$ cat config.mk
export PLATFORM = asap7
export DESIGN_NAME = beam_trigger_scheduler
export DESIGN_NICKNAME = d
export VERILOG_FILES = /design/src/rtl/pueo_trig_sched_pkg.sv /design/src/rtl/trig_sched_fifo.sv /design/src/rtl/beam_trigger_scheduler.sv
export SDC_FILE = /design/constraint.sdc
export NUM_CORES = 1
export LEC_CHECK = 0
export CAP_MARGIN = 20
export CORE_ASPECT_RATIO = 1.4
export CORE_MARGIN = 1
export CORE_UTILIZATION = 59
export CORNER = TC
export CTS_BUF_LIST = BUFx4_ASAP7_75t_R BUFx8_ASAP7_75t_R
export DETAILED_ROUTE_END_ITERATION = 8
export DONT_BUFFER_PORTS = 1
export GPL_ROUTABILITY_DRIVEN = 0
export PLACE_DENSITY = 0.8
export RECOVER_POWER = 25
export SLEW_MARGIN = 20
export SYNTH_ARGS = -nofsm -noshare
export SYNTH_HDL_FRONTEND = slang
export SYNTH_SLANG_ARGS = --single-unit
$ cat constraint.sdc
# times in ps, capacitances in fF
create_clock -name clk_i -period 285 [get_ports clk_i]
set_input_delay 57 -clock clk_i [delete_from_list [all_inputs] [get_ports clk_i]]
set_output_delay 57 -clock clk_i [all_outputs]
set_load 1 [all_outputs]
$ cat src/rtl/pueo_trig_sched_pkg.sv
// Shared types and default widths for the beam trigger scheduler and its FIFO.
package pueo_trig_sched_pkg;

    localparam int META_BITS         = 8;
    localparam int DEPTH_DFLT        = 4;
    localparam int TS_BITS_DFLT      = 32;
    localparam int HOLDOFF_BITS_DFLT = 12;
    localparam int STAT_BITS_DFLT    = 16;

    typedef struct packed {
        logic [META_BITS-1:0]    meta;
        logic [TS_BITS_DFLT-1:0] ts;
    } trig_entry_t;

    typedef enum logic [1:0] {
        DISABLED = 2'd0,
        ARMED    = 2'd1,
        HOLDOFF  = 2'd2
    } sched_state_t;

    // Pointer index width; a 2-entry FIFO still needs one index bit.
    function automatic int ptr_bits(input int depth);
        if (depth <= 2) begin
            return 1;
        end else begin
            return $clog2(depth);
        end
    endfunction

endpackage

$ cat src/rtl/trig_sched_fifo.sv
// First-word-fall-through FIFO of packed trigger entries; full/empty come from
// read/write pointers carrying one extra wrap bit.
module trig_sched_fifo
    import pueo_trig_sched_pkg::*;
#(
    parameter int DEPTH = DEPTH_DFLT,
    parameter int WIDTH = META_BITS + TS_BITS_DFLT
) (
    input  logic             clk_i,
    input  logic             rstn_i,
    input  logic             push_i,
    input  logic [WIDTH-1:0] data_i,
    input  logic             pop_i,
    output logic [WIDTH-1:0] data_o,
    output logic             valid_o,
    output logic             full_o
);

    localparam int AW = ptr_bits(DEPTH);

    logic [WIDTH-1:0] mem_q [DEPTH];
    logic [WIDTH-1:0] mem_d [DEPTH];
    logic [AW:0]      wr_ptr_q, wr_ptr_d;
    logic [AW:0]      rd_ptr_q, rd_ptr_d;
    logic             empty_s;
    logic             full_s;
    logic             wr_en_s;
    logic             rd_en_s;

    assign empty_s = (wr_ptr_q == rd_ptr_q);
    assign full_s  = (wr_ptr_q[AW] != rd_ptr_q[AW]) &&
                     (wr_ptr_q[AW-1:0] == rd_ptr_q[AW-1:0]);
    // A pop in the same cycle frees the slot, so a push at full is still taken.
    assign rd_en_s = pop_i && !empty_s;
    assign wr_en_s = push_i && (!full_s || rd_en_s);

    assign data_o  = mem_q[rd_ptr_q[AW-1:0]];
    assign valid_o = !empty_s;
    assign full_o  = full_s;

    // Next-state for storage and pointers.
    always_comb begin
        mem_d    = mem_q;
        wr_ptr_d = wr_ptr_q;
        rd_ptr_d = rd_ptr_q;
        if (wr_en_s) begin
            mem_d[wr_ptr_q[AW-1:0]] = data_i;
            wr_ptr_d = wr_ptr_q + {{AW{1'b0}}, 1'b1};
        end else begin
            wr_ptr_d = wr_ptr_q;
        end
        if (rd_en_s) begin
            rd_ptr_d = rd_ptr_q + {{AW{1'b0}}, 1'b1};
        end else begin
            rd_ptr_d = rd_ptr_q;
        end
    end

    // Storage and pointer registers; reset empties the queue and clears the head.
    always_ff @(posedge clk_i) begin
        if (!rstn_i) begin
            for (int i = 0; i < DEPTH; i++) begin
                mem_q[i] <= {WIDTH{1'b0}};
            end
            wr_ptr_q <= {(AW+1){1'b0}};
            rd_ptr_q <= {(AW+1){1'b0}};
        end else begin
            mem_q    <= mem_d;
            wr_ptr_q <= wr_ptr_d;
            rd_ptr_q <= rd_ptr_d;
        end
    end

endmodule

$ cat src/rtl/beam_trigger_scheduler.sv
// Trigger holdoff, timestamping and queuing toward the trigger link.
// Optional statistics counters are built when TRIG_SCHED_STATS_EN is defined.
module beam_trigger_scheduler
    import pueo_trig_sched_pkg::*;
#(
    parameter int DEPTH        = DEPTH_DFLT,
    parameter int TS_BITS      = TS_BITS_DFLT,
    parameter int HOLDOFF_BITS = HOLDOFF_BITS_DFLT,
    parameter int STAT_BITS    = STAT_BITS_DFLT
) (
    input  logic                    clk_i,
    input  logic                    rstn_i,
    input  logic                    enable_i,
    input  logic [HOLDOFF_BITS-1:0] holdoff_i,
    input  logic                    trig_i,
    input  logic [META_BITS-1:0]    meta_i,
    output logic                    trig_valid_o,
    input  logic                    trig_ready_i,
    output logic [META_BITS-1:0]    trig_meta_o,
    output logic [TS_BITS-1:0]      trig_ts_o,
    input  logic                    stats_clr_i,
    output logic [STAT_BITS-1:0]    accepted_o,
    output logic [STAT_BITS-1:0]    dropped_o
);

    localparam int EW = META_BITS + TS_BITS;

    sched_state_t            state_q, state_d;
    logic [HOLDOFF_BITS-1:0] cnt_q, cnt_d;
    logic [TS_BITS-1:0]      ts_q, ts_d;

    logic          fifo_valid_s;
    logic          fifo_full_s;
    logic [EW-1:0] fifo_head_s;
    logic          trig_take_s;
    logic          pop_s;
    logic          push_s;
    logic          drop_s;

    assign trig_take_s = (state_q == ARMED) && trig_i;
    assign pop_s       = fifo_valid_s && trig_ready_i;
    assign push_s      = trig_take_s && (!fifo_full_s || pop_s);
    assign drop_s      = trig_take_s && !push_s;

    // Scheduler next state; enable loss always wins and aborts a running holdoff.
    always_comb begin
        state_d = state_q;
        cnt_d   = cnt_q;
        ts_d    = ts_q + TS_BITS'(1);
        case (state_q)
            DISABLED: begin
                cnt_d = {HOLDOFF_BITS{1'b0}};
                if (enable_i) begin
                    state_d = ARMED;
                end else begin
                    state_d = DISABLED;
                end
            end
            ARMED: begin
                if (!enable_i) begin
                    state_d = DISABLED;
                    cnt_d   = {HOLDOFF_BITS{1'b0}};
                end else if (trig_i && (holdoff_i != {HOLDOFF_BITS{1'b0}})) begin
                    state_d = HOLDOFF;
                    cnt_d   = holdoff_i;
                end else begin
                    state_d = ARMED;
                end
            end
            HOLDOFF: begin
                if (!enable_i) begin
                    state_d = DISABLED;
                    cnt_d   = {HOLDOFF_BITS{1'b0}};
                end else if (cnt_q == HOLDOFF_BITS'(1)) begin
                    state_d = ARMED;
                    cnt_d   = {HOLDOFF_BITS{1'b0}};
                end else begin
                    state_d = HOLDOFF;
                    cnt_d   = cnt_q - HOLDOFF_BITS'(1);
                end
            end
            default: begin
                state_d = DISABLED;
                cnt_d   = {HOLDOFF_BITS{1'b0}};
            end
        endcase
    end

    // Scheduler state, holdoff counter and free-running timestamp.
    always_ff @(posedge clk_i) begin
        if (!rstn_i) begin
            state_q <= DISABLED;
            cnt_q   <= {HOLDOFF_BITS{1'b0}};
            ts_q    <= {TS_BITS{1'b0}};
        end else begin
            state_q <= state_d;
            cnt_q   <= cnt_d;
            ts_q    <= ts_d;
        end
    end

    trig_sched_fifo #(
        .DEPTH (DEPTH),
        .WIDTH (EW)
    ) u_fifo (
        .clk_i   (clk_i),
        .rstn_i  (rstn_i),
        .push_i  (push_s),
        .data_i  ({meta_i, ts_q}),
        .pop_i   (pop_s),
        .data_o  (fifo_head_s),
        .valid_o (fifo_valid_s),
        .full_o  (fifo_full_s)
    );

    assign trig_valid_o = fifo_valid_s;
    assign trig_meta_o  = fifo_head_s[EW-1 -: META_BITS];
    assign trig_ts_o    = fifo_head_s[TS_BITS-1:0];

`ifdef TRIG_SCHED_STATS_EN
    logic [STAT_BITS-1:0] acc_q, acc_d;
    logic [STAT_BITS-1:0] drp_q, drp_d;

    // Saturating statistics; a clear beats a same-cycle increment.
    always_comb begin
        acc_d = acc_q;
        drp_d = drp_q;
        if (stats_clr_i) begin
            acc_d = {STAT_BITS{1'b0}};
            drp_d = {STAT_BITS{1'b0}};
        end else begin
            if (push_s && !(&acc_q)) begin
                acc_d = acc_q + STAT_BITS'(1);
            end else begin
                acc_d = acc_q;
            end
            if (drop_s && !(&drp_q)) begin
                drp_d = drp_q + STAT_BITS'(1);
            end else begin
                drp_d = drp_q;
            end
        end
    end

    // Statistics registers.
    always_ff @(posedge clk_i) begin
        if (!rstn_i) begin
            acc_q <= {STAT_BITS{1'b0}};
            drp_q <= {STAT_BITS{1'b0}};
        end else begin
            acc_q <= acc_d;
            drp_q <= drp_d;
        end
    end

    assign accepted_o = acc_q;
    assign dropped_o  = drp_q;
`else
    logic unused_stats_s;

    assign unused_stats_s = ^{stats_clr_i, drop_s};
    assign accepted_o     = {STAT_BITS{1'b0}};
    assign dropped_o      = {STAT_BITS{1'b0}};
`endif

endmodule
* After elaboration in Yosys (flattened, before gate mapping)
Cells that the tools add are included.
Word-level totals: register bits after elaboration 212, bits of input ports 26
Cells by class: reduce and logical (&&, ||, !) cells 14, muxes and demuxes 17, add/sub/neg operators 4, bitwise logic cells 2, order comparisons 3, equal/unequal tests 7
Operator list (number):
- 160-bit bitwise mux | 1
- 40-bit two-way mux | 3
- 40-bit binary-select mux with 2-bit select | 1
- 40-bit demux with 2-bit select | 1
- 12-bit two-way mux | 4
- 32-bit by 1-bit adder with 32-bit output, second input constant | 1
- 12-bit case mux with 2 select lines | 1
- 12-bit by 1-bit == test with 1-bit output, second input constant | 1
- 12-bit nonzero test | 1
- 12-bit by 1-bit subtractor with 12-bit output, second input constant | 1
- 1-bit logical AND | 8
- 2-bit two-way mux | 4
- 3-bit by 1-bit adder with 3-bit output, second input constant | 2
- 3-bit greater-or-equal comparator, second input constant | 2
- 2-bit inverter with 3-bit output | 2
- 2-bit case mux with 3 select lines | 1
- 3-bit == test | 1
- 3-bit by 1-bit less-than comparator with 1-bit output, second input constant | 1
- 3-bit by 2-bit != test with 1-bit output, second input constant | 1
- 2-bit by 1-bit == test with 1-bit output, second input constant | 1
- 2-bit == test | 1
- 2-bit == test, second input constant | 1
- 1-bit zero test | 2
- 2-bit zero test | 1
- other kinds (3) | 4

* Logic depth before layout (Yosys ltp)
Gate-level depths: netlist (run 1).
word-level depth 6, mapped depth 7, mapped depth without buffers 5

* By module
A second synthesis (run 1) with hierarchy kept.
Second synthesis, totals: cells, all modules 1317, area, all modules 157.799 µm²
By module, submodules not included:
- trig_sched_fifo | seq. area each 48.406 µm², area an instance 119.818 µm², cells an instance 986, times used 1
- beam_trigger_scheduler | seq. area each 13.414 µm², area an instance 37.981 µm², cells an instance 331, times used 1

* Least setup slack after synthesis (run 1)
Ideal clock, no wire load.
kind register -> register, start register ts_q[3], end register ts_q[27], arrival time 275.9 ps, setup time 20.2 ps, stages on the path, launching flop included 7, setup slack -11.1 ps, clock period less this slack 296.1 ps, required time 264.8 ps, cells stage by stage DFFHQNx1 > OR5x1 > BUFx3 > OR4x1 > OR4x1 > OAI21x1 > AND3x2
On the way: longest elaborated chain between the ends 1
Ends and longest elaborated chain:
- start, declared | RTL line beam_trigger_scheduler.sv:30 | logic [TS_BITS-1:0] ts_q, ts_d;
- start signal, assigned | RTL line beam_trigger_scheduler.sv:94 | ts_q <= {TS_BITS{1'b0}};
- start signal, assigned | RTL line beam_trigger_scheduler.sv:98 | ts_q <= ts_d;
- 32-bit by 1-bit adder with 32-bit output | RTL line beam_trigger_scheduler.sv:49 | ts_d = ts_q + TS_BITS'(1);
No other way between the ends. A chain may end at the register's enable or synchronous reset.

* Worst setup path in the final report (run 1)
start register u_fifo.rd_ptr_q[1], end output trig_ts_o[2]
On the way: longest elaborated chain between the ends 4
Ends and longest elaborated chain:
- start, declared | RTL line trig_sched_fifo.sv:24 | logic [AW:0] rd_ptr_q, rd_ptr_d;
- start signal, assigned | RTL line trig_sched_fifo.sv:66 | rd_ptr_q <= {(AW+1){1'b0}};
- start signal, assigned | RTL line trig_sched_fifo.sv:70 | rd_ptr_q <= rd_ptr_d;
- 2-bit inverter with 3-bit output (implied by the code) | RTL line trig_sched_fifo.sv:37 | assign data_o = mem_q[rd_ptr_q[AW-1:0]];
- 40-bit binary-select mux with 2-bit select | RTL line trig_sched_fifo.sv:37
- 40-bit two-way mux (implied by the code) (2 in a row) | RTL line trig_sched_fifo.sv:37
- end, declared | RTL line beam_trigger_scheduler.sv:20 | output logic [TS_BITS-1:0] trig_ts_o,
No other way between the ends. The select of a mux whose other input is x is not followed.

==> flow_summary_export.csv, run 1 <==
group,metric,value,unit
layout,fin_nets,1308,
global_routing,grt.total_usage,0.123,
synthesis,synthesis.area,151,µm²
timing,slew_viol_final,0,
synthesis,seq_area_frac_synth,0.409,
route,ant_nets,0,
critical_path,slowest_stage,"DFFHQNx3",
clocking,cts_tree,"done",
die,die-width,15.5,µm
power_and_ir_drop,p_leak,203,nW
critical_path,critPathMaxFanout,11,
synthesis,syn_inst,1200,
critical_path,cp-start-kind,"flop",
die,start_util,0.601,
die,die_h,20.9,µm
timing,layout_setup_ws,-74.3,ps
route,wl_per_cell,2.46,µm
power_and_ir_drop,ir_worst_vdd,0.00437,V
status,outcome,"finished with violations",
flow_run,cap_violations,0,
critical_path,required,228,ps
critical_path,cp.depth,5,
timing,period_share,1.26,
synthesis,synth.distinct_cells,32,
route,vias,11490,
timing,worstMarginPinSlew,141,ps
die,coreArea,252,µm²
placed_design,dpl.hpwl,1790,µm
timing,slew_headroom,0.560,
critical_path,crit_family,"flip-flops",
route,first_iter_violations,310,
layout,final_area,175,µm²
critical_path,crit_chain,"BUFx6f, BUFx16f, NAND2x1, OA211x2, AO21x1",
clocking,worstSkewPairLatency,97,ps
worst_hold_path,hold_class,"in -> reg",
synthesis,syn_area_per_cell,0.126,µm²
timing,rsz0062_at_grt,"true",
timing,finalHoldViolations,0,
placed_design,dp_worst_setup_slack,-13.0,ps
clocking,numCtsBuffers,24,
clocking,root_buffer,"BUFx4",
clocking,cts.sinks,212,
synthesis,ys_seq_elements,212,
timing,tns,-10178,ps
global_routing,grt_pass1_wl,5220,µm
layout,final_cell_mix,"OA211x2, DFFHQNx1, AO21x1",
synthesis,ys_warn_count,1,
critical_path,cp_slowest_stage_delay,73,ps
critical_path,end_kind,"primary output",
timing,period_needed,359,ps
route,dr_wl_m3,1840,µm
layout,drive_above_1_share,0.395,
power_and_ir_drop,p_total,1.77,mW
power_and_ir_drop,power.density,10200,nW/µm²
critical_path,path_buf_inv,2,
route,drc,0,
critical_path,r2r_cells,9,
route,wl_m4,478,µm
route,m2_length,1090,µm
worst_hold_path,worstHoldPathCells,2,
layout,antenna_cells,0,
clocking,htreeDepth,1,
timing,fmax,2.78,GHz
placed_design,port_buffers,0,
route,vias_per_cell,8.02,
route,routed_wl,3520,µm
die,io-pin-count,99,
global_routing,gr-total-overflow,0,
global_routing,grt_pass1_vias,10345,
route,dr.pass1.iters,4,
timing,setup_viol,205,
clocking,cts.path.max_buffers,3,
die,rows,69,
layout,final_common_cell,"OA211x2",
layout,area_growth_syn_to_layout,15.4,%
status,violations,"negative setup slack",
die,fp.dieArea,325,µm²
global_routing,grt_max_degree,176,
clocking,clk_pin_slew,16,ps
critical_path,worstPathArrival,302,ps
layout,fillers,1144,
timing,finClkSkew,7.33,ps
placed_design,dpl_cell_area,155,µm²
critical_path,worstSetupPathType,"reg -> out",
==> Yosys cell counts (all sizes together) <==
library cell,number,share of area
OA211,216,0.17
DFFHQN,212,0.41
AO21,171,0.099
NAND2,139,0.081
INV,135,0.039
BUF,131,0.070
NOR2,43,0.025
AND3,29,0.017
XNOR2,19,0.020
AND2,16,0.0093
OR3,15,0.0087
OR4,15,0.010
OAI21,10,0.0077
AOI21,9,0.0069
OR2,9,0.0052
AND4,6,0.0040
AND5,5,0.0039
XOR2,5,0.0053
AO221,4,0.0039
OA21,3,0.0020
OR5,3,0.0023
AO32,1,0.00077
NAND3,1,0.0011
NOR3,1,0.0011
OA31,1,0.0014
TIELO,1,0.00029
==> cells by family after synthesis <==
family | synth area share
AOI/OAI and AO/OA | 0.288
and+or+nand+nor | 0.169
buffers and inverters | 0.109
DFF | 0.409
xor gates and xnor gates | 0.0256
other | 0.000289
==> final timing paths <==
kind | slack (ps) | startpoint | end
max | -74 | u_fifo.rd_ptr_q[1] | trig_ts_o[2]
min | 4 | holdoff_i[11] | cnt_q[11]
max reg2reg | -69 | u_fifo.rd_ptr_q[1] | u_fifo.mem_q[100]
min reg2reg | 72 | ts_q[30] | ts_q[30]
==> registers in the layout, indices dropped and copies added (netlist names) <==
signal           cells
state_q              2
cnt_q               12
u_fifo.rd_ptr_q      3
u_fifo.mem_q       160
ts_q                32
u_fifo.wr_ptr_q      3
==> timing repair <==
action                                 CTS  global route
hold buffers                            27             6
setup endpoints to repair              124           212
pin swaps                               24             6
gates resized for setup                100            28
setup buffers                           12             3
endpoints found under the hold margin   67            28
cloned                                  23             8
==> cell type report <==
cell class | instances | area, µm² | area share
clock buffer | 36 | 5.64 | 0.0323
clock inverter | 3 | 0.437 | 0.00251
inverter | 135 | 5.90 | 0.0338
multi-input combinational | 722 | 75.8 | 0.434
sequential | 212 | 61.8 | 0.354
tap | 138 | 4.02 | 0.0231
tie | 32 | 1.40 | 0.00802
timing repair buffer | 155 | 19.5 | 0.112
==> per-stage QoR <==
stage          hold slack [ps]  instances  utilization
2_1_floorplan             59.6       1231            -
3_3_place_gp              60.2       1315        0.615
3_5_place_dp              60.3       1315        0.615
4_1_cts                 0.0544       1416        0.684
5_1_grt                 -0.966       1433        0.694
6_report                  3.69       1433        0.694
==> per-layer routing <==
metal | vias to the layer above | GRT usage | part of all wire
M7 | - | 0 | 0
M6 | 0 | 0 | 0
M5 | 0 | 0.0280 | 0.032
M4 | 124 | 0.0268 | 0.14
M3 | 924 | 0.273 | 0.52
M2 | 6215 | 0.265 | 0.31
M1 | 4227 | - | -
==> power by group <==
group	total, mW	leakage, nW	internal (mW)	switching (mW)
logic	0.175	148	0.0867	0.0880
registers	0.916	46.7	0.907	0.00818
clock network	0.682	7.76	0.378	0.304
(Power assumes the default switching activity.)
==> run 2, diff against run 1 <==
--- a/config.mk
+++ b/config.mk
@@ -14,7 +14,7 @@
 export DETAILED_ROUTE_END_ITERATION = 8
 export DONT_BUFFER_PORTS = 1
 export GPL_ROUTABILITY_DRIVEN = 0
-export PLACE_DENSITY = 0.8
+export PLACE_DENSITY = 0.88
 export RECOVER_POWER = 25
 export SLEW_MARGIN = 20
 export SYNTH_ARGS = -nofsm -noshare
==> run 2 against run 1 <==
Compared with the run above:
- the flow finishes with violations (max-slew violations, negative setup slack)
- global-route usage fell by 0.33 points
- worst setup slack lost 2.4 ps
- hold slack better by 3.9 ps
- sequential share of layout area is 0.92 points higher
- non-clock buffer count down 18
- sequential cell count unchanged
==> flow_summary_export.csv, run 2 (synthesis gave the netlist of run 1 again) <==
group,metric,value,unit
die,io-pin-count,99,
critical_path,crit_path_start,"u_fifo.rd_ptr_q[1]",
critical_path,reg2reg_from,"u_fifo.rd_ptr_q[1]",
critical_path,slowest_stage,"DFFHQNx3",
clocking,clk_pin_slew,16,ps
clocking,cts.path.max_buffers,3,
timing,fmax,2.76,GHz
route,drc,0,
global_routing,grt.total_usage,0.119,
global_routing,gr-total-overflow,0,
status,outcome,"finished with violations",
timing,setup_viol,213,
power_and_ir_drop,p_int,1.39,mW
global_routing,grt_pass1_wl,5110,µm
critical_path,required,228,ps
placed_design,dpl.hpwl,1760,µm
die,die-width,15.5,µm
critical_path,rrSetupSlack,-66,ps
placed_design,port_buffers,0,
die,fp.dieArea,325,µm²
layout,drive_above_1_share,0.365,
die,start_util,0.601,
route,ant_nets,0,
critical_path,r2r_end,"u_fifo.mem_q[92]",
timing,slew_viol_final,72,
worst_hold_path,hp-start,"trig_ready_i",
power_and_ir_drop,combPwrFrac,0.095,
route,vias,11329,
global_routing,grt_pass1_vias,10311,
power_and_ir_drop,p_leak,193,nW
timing,rsz0062_at_grt,"true",
timing,period_needed,362,ps
critical_path,crit_chain,"BUFx6f, BUFx24, NOR2x1, AO21x1, AO21x1",
layout,antenna_cells,0,
worst_hold_path,worstHoldPathCells,3,
critical_path,worstSetupPathType,"reg -> out",
route,wl_per_cell,2.42,µm
clocking,cts_tree,"done",
critical_path,crit_family,"flip-flops",
power_and_ir_drop,sw_frac_of_total,0.222,
layout,final_common_cell,"OA211x2",
layout,fin_nets,1289,
layout,final_cell_mix,"OA211x2, DFFHQNx1, AO21x1",
power_and_ir_drop,power.density,10500,nW/µm²
placed_design,place_inst,1312,
timing,finalHoldViolations,0,
timing,slew_headroom,-0.156,
global_routing,grt_max_degree,157,
timing,period_share,1.27,
die,coreArea,252,µm²
flow_run,cap_violations,0,
timing,layout_setup_ws,-76.7,ps
die,die_h,20.9,µm
worst_hold_path,hold_class,"in -> reg",
route,dr.pass1.iters,4,
power_and_ir_drop,switchingPower,395,µW
critical_path,cp-start-kind,"flop",
route,first_iter_violations,284,
clocking,worstSkewPairLatency,97,ps
clocking,htreeDepth,1,
layout,max_flop_register,"u_fifo.mem_q",
clocking,cts.sinks,212,
layout,largest_reg_flops,160,
power_and_ir_drop,pwr-share-seq,0.514,
critical_path,worstPathArrival,305,ps
power_and_ir_drop,ir_worst_vdd,0.00341,V
route,vias_per_cell,8.00,
critical_path,cpMostUsedCell,"AO21x1",
layout,fin_cells,1416,
critical_path,critPathMaxFanout,21,
worst_hold_path,min_to,"u_fifo.rd_ptr_q[0]",
power_and_ir_drop,clockPowerShare,0.391,
critical_path,path_buf_inv,2,
critical_path,end_kind,"primary output",
clocking,root_buffer,"BUFx4",
layout,area_growth_syn_to_layout,12.5,%
route,routed_wl,3430,µm
status,violations,"max-slew violations, negative setup slack",
clocking,numCtsBuffers,24,
timing,finClkSkew,8.06,ps
timing,worstMarginPinSlew,370,ps
critical_path,r2r_cells,9,
critical_path,cp_slowest_stage_delay,75,ps
timing,hold_slack,7.62,ps
layout,top_regs,"u_fifo.mem_q x160, ts_q x32, cnt_q x12",
layout,post-route-util,0.676,
die,rows,69,
==> run 2: cell types whose count changed in the layout (fill, tap and decap cells not counted), moves of 2 or more <==
cell,delta
NAND2x2,-28
NAND2x1,+27
BUFx6f,-10
BUFx12f,-7
BUFx2,-2
BUFx24,+2
==> run 2: layer usage <==
metal | wire (µm) | global-route usage | part of all wire
M7 | 0 | 0 | 0
M6 | 1 | 0 | 0.00029
M5 | 104 | 0.0235 | 0.030
M4 | 476 | 0.0258 | 0.14
M3 | 1820 | 0.274 | 0.53
M2 | 1020 | 0.252 | 0.30
==> run 2: power groups by stage <==
stage | clock network, mW | registers [mW] | logic [mW]
2_1_floorplan | 0 | 0.945 | 0.143
3_3_place_gp | 0 | 0.944 | 0.143
3_5_place_dp | 0 | 0.944 | 0.144
4_1_cts | 0.694 | 0.916 | 0.163
5_1_grt | 0.724 | 0.915 | 0.176
6_report | 0.697 | 0.915 | 0.169
==> run 2: worst max-delay path by stage <==
| stage | end | slack (ps) | cells past startpoint |
|---|---|---|---|
| floorplan | ts_q[27] | -10 | 6 |
| global placement | u_fifo.mem_q[42] | -18 | 7 |
| detailed placement | u_fifo.mem_q[43] | -21 | 7 |
| CTS | trig_ts_o[0] | -68 | 5 |
| global route | trig_ts_o[17] | -85 | 5 |
| finish | trig_ts_o[18] | -77 | 5 |
==> run 2: final cells by class <==
class                   instances  area [µm²]
inverters                     135        5.90
flip-flops and latches        212        61.8
multi-input cells             721        73.9
clock inverters                 3       0.190
clock buffers                  38        5.92
fillers                      1140        81.4
tie cells                      32        1.40
well taps                     138        4.02
repair buffers                137        17.0
==> run 2: worst register-to-register path: cells and delay by family (launching register included) <==
family / cells / stage delay (ps)
buffers and inverters: 4 / 109
and+or+nand+nor: 3 / 91
DFF: 1 / 75
AOI/OAI and AO/OA: 1 / 35
xor gates and xnor gates: 1 / 33
==> run 2: timing repair <==
action                                  4_1_cts  5_1_grt
pin swaps                                     1        9
endpoints found under the hold margin        75        7
endpoints found under the setup margin      179      218
setup buffers                                 6        6
resized for setup                            22       27
hold buffers                                 27        6
gates cloned                                 13        5
==> run 2: per-stage QoR <==
step / setup TNS (ps) / power, mW / setup WS [ps] / area [µm²]
after floorplan: -25.1 / 1.09 / -10.4 / 153
after global placement: -1021 / 1.09 / -18.1 / 154
after detailed placement: -1240 / 1.09 / -20.6 / 154
after CTS: -8749 / 1.77 / -67.7 / 167
after global routing: -11483 / 1.81 / -85.5 / 170
final: -10675 / 1.78 / -76.7 / 170
==> run 3, diff against run 2 <==
--- a/config.mk
+++ b/config.mk
@@ -14,9 +14,10 @@
 export DETAILED_ROUTE_END_ITERATION = 8
 export DONT_BUFFER_PORTS = 1
 export GPL_ROUTABILITY_DRIVEN = 0
+export MAX_ROUTING_LAYER = M5
 export PLACE_DENSITY = 0.88
 export RECOVER_POWER = 25
-export SLEW_MARGIN = 20
+export SLEW_MARGIN = 10
 export SYNTH_ARGS = -nofsm -noshare
 export SYNTH_HDL_FRONTEND = slang
 export SYNTH_SLANG_ARGS = --single-unit
==> run 3 against run 2 <==
Compared with the run above:
- the flow finishes with violations (negative hold slack, negative setup slack)
- sequential power about the same
- register-to-register slack about the same
- hold slack got worse by 9.5 ps
- clock power fell by 1%
- critical path type unchanged
==> flow_summary_export.csv, run 3 (synthesis gave the netlist of run 1 again) <==
group,metric,value,unit
layout,final_area,176,µm²
timing,tns,-12551,ps
timing,finalHoldViolations,1,
route,routed_wl,3540,µm
route,ant_nets,0,
route,vias,11423,
critical_path,required,228,ps
layout,max_flop_register,"u_fifo.mem_q",
timing,setup_viol,204,
timing,rsz0062_at_grt,"true",
route,dr_wl_m3,1910,µm
timing,period_needed,364,ps
die,fp.dieArea,325,µm²
route,m2_length,1030,µm
status,outcome,"finished with violations",
layout,area_growth_syn_to_layout,16.2,%
route,dr.pass1.iters,4,
timing,hold_slack,-1.85,ps
route,drc,0,
critical_path,worstPathArrival,307,ps
timing,slew_headroom,0.390,
timing,finClkSkew,7.90,ps
route,wl_per_cell,2.46,µm
placed_design,dpl_cell_area,154,µm²
flow_run,cap_violations,0,
timing,period_share,1.28,
global_routing,gr-total-overflow,0,
layout,antenna_cells,0,
global_routing,grt_pass1_wl,5200,µm
placed_design,dpl.hpwl,1800,µm
worst_hold_path,hold_class,"in -> reg",
layout,fin_nets,1309,
global_routing,grt_busiest_layer,"M3",
timing,fmax,2.75,GHz
layout,drive_above_1_share,0.411,
die,coreArea,252,µm²
power_and_ir_drop,ir_worst_vdd,0.00337,V
status,violations,"negative hold slack, negative setup slack",
critical_path,end_kind,"primary output",
layout,final_cell_mix,"OA211x2, DFFHQNx1, AO21x1",
timing,worstMarginPinSlew,195,ps
layout,top_regs,"u_fifo.mem_q x160, ts_q x32, cnt_q x12",
clocking,numCtsBuffers,23,
power_and_ir_drop,p_leak,206,nW
timing,slew_viol_final,0,
die,die-width,15.5,µm
clocking,htreeDepth,1,
clocking,clk_pin_slew,16,ps
timing,layout_setup_ws,-78.9,ps
power_and_ir_drop,power.density,10100,nW/µm²
critical_path,cp-start-kind,"flop",
global_routing,grt_use_m3,0.281,
layout,largest_reg_flops,160,
route,vias_per_cell,7.95,
global_routing,m4_usage,0.0210,
critical_path,critPathMaxFanout,14,
route,first_iter_violations,298,
critical_path,worstSetupPathType,"reg -> out",
layout,final_common_cell,"OA211x2",
die,rows,69,
clocking,cts_tree,"done",
route,wl_m4,485,µm
clocking,cts.sinks,212,
clocking,cts.path.max_buffers,3,
clocking,root_buffer,"BUFx4",
global_routing,grt_max_degree,164,
clocking,worstSkewPairLatency,96,ps
die,io-pin-count,99,
global_routing,grt_util_m2,0.260,
placed_design,port_buffers,0,
die,die_h,20.9,µm
global_routing,grt.total_usage,0.158,
placed_design,dp_worst_setup_slack,-20.7,ps
die,start_util,0.601,
global_routing,grt_pass1_vias,10344,
run 3: changes by cell type in the layout (fill, tap and decap cells not counted), moves of 2 or more:
cell	before	now
BUFx12f	6	17
BUFx3	59	61
BUFx2	34	29
NAND2x1	122	78
NAND2x2	17	61
BUFx4f	2	6
BUFx10	3	1
BUFx24	3	1
BUFx16f	7	3
BUFx6f	23	40
run 3: cell type report:
cell class              count  area [µm²]
inverters                 135        5.90
repair buffers            158        20.0
well taps                 138        4.02
fillers                  1000        75.7
tie cells                  32        1.40
clock inverters             2       0.117
multi-input cells         721        76.6
clock buffers              38        5.85
flip-flops and latches    212        61.8
run 3: through the flow:
step	instances	power [mW]	hold WS, ps	utilization
after floorplan	1231	1.09	59.6	-
after global placement	1315	1.09	60.1	0.614
after detailed placement	1315	1.09	60.4	0.614
after CTS	1419	1.76	0.142	0.677
after global routing	1436	1.81	-2.62	0.699
final	1436	1.78	-1.85	0.699
run 3: path summary, 6_finish.rpt:
kind / start / end / slack [ps] / cells after the start
max: u_fifo.rd_ptr_q[1] / trig_ts_o[0] / -79 / 5
min: rstn_i / u_fifo.mem_q[65] / -2 / 1
max reg2reg: u_fifo.rd_ptr_q[1] / u_fifo.mem_q[32] / -67 / 8
min reg2reg: ts_q[30] / ts_q[30] / 72 / 2
run 3: report_power, final:
group / internal (mW) / leakage, nW / switching [mW] / total, mW
logic: 0.0879 / 152 / 0.0862 / 0.174
clock network: 0.387 / 7.86 / 0.301 / 0.688
registers: 0.907 / 46.7 / 0.00833 / 0.915
total: 1.38 / 206 / 0.395 / 1.78
run 3: metal layers:
metal / up-vias / part of all wire
M1: 4230 / -
M2: 6084 / 0.29
M3: 986 / 0.54
M4: 123 / 0.14
M5: 0 / 0.031
M6: 0 / 0
M7: - / 0
run 3: worst max-delay path: stages, from the launching register on:
cell,delay [ps]
DFFHQNx3,85
BUFx12f,30
BUFx10,31
NOR2x1,16
AO21x1,19
AO21x1,24
run 3: what timing repair did:
| action | 4_1_cts | 5_1_grt |
|---|---|---|
| cloned | 24 | 9 |
| setup buffers | 15 | 13 |
| setup endpoints to repair | 188 | 214 |
| hold endpoints to repair | 79 | 1 |
| gates resized for setup | 75 | 90 |
| hold buffers | 25 | 1 |
| pin swaps | 10 | 16 |
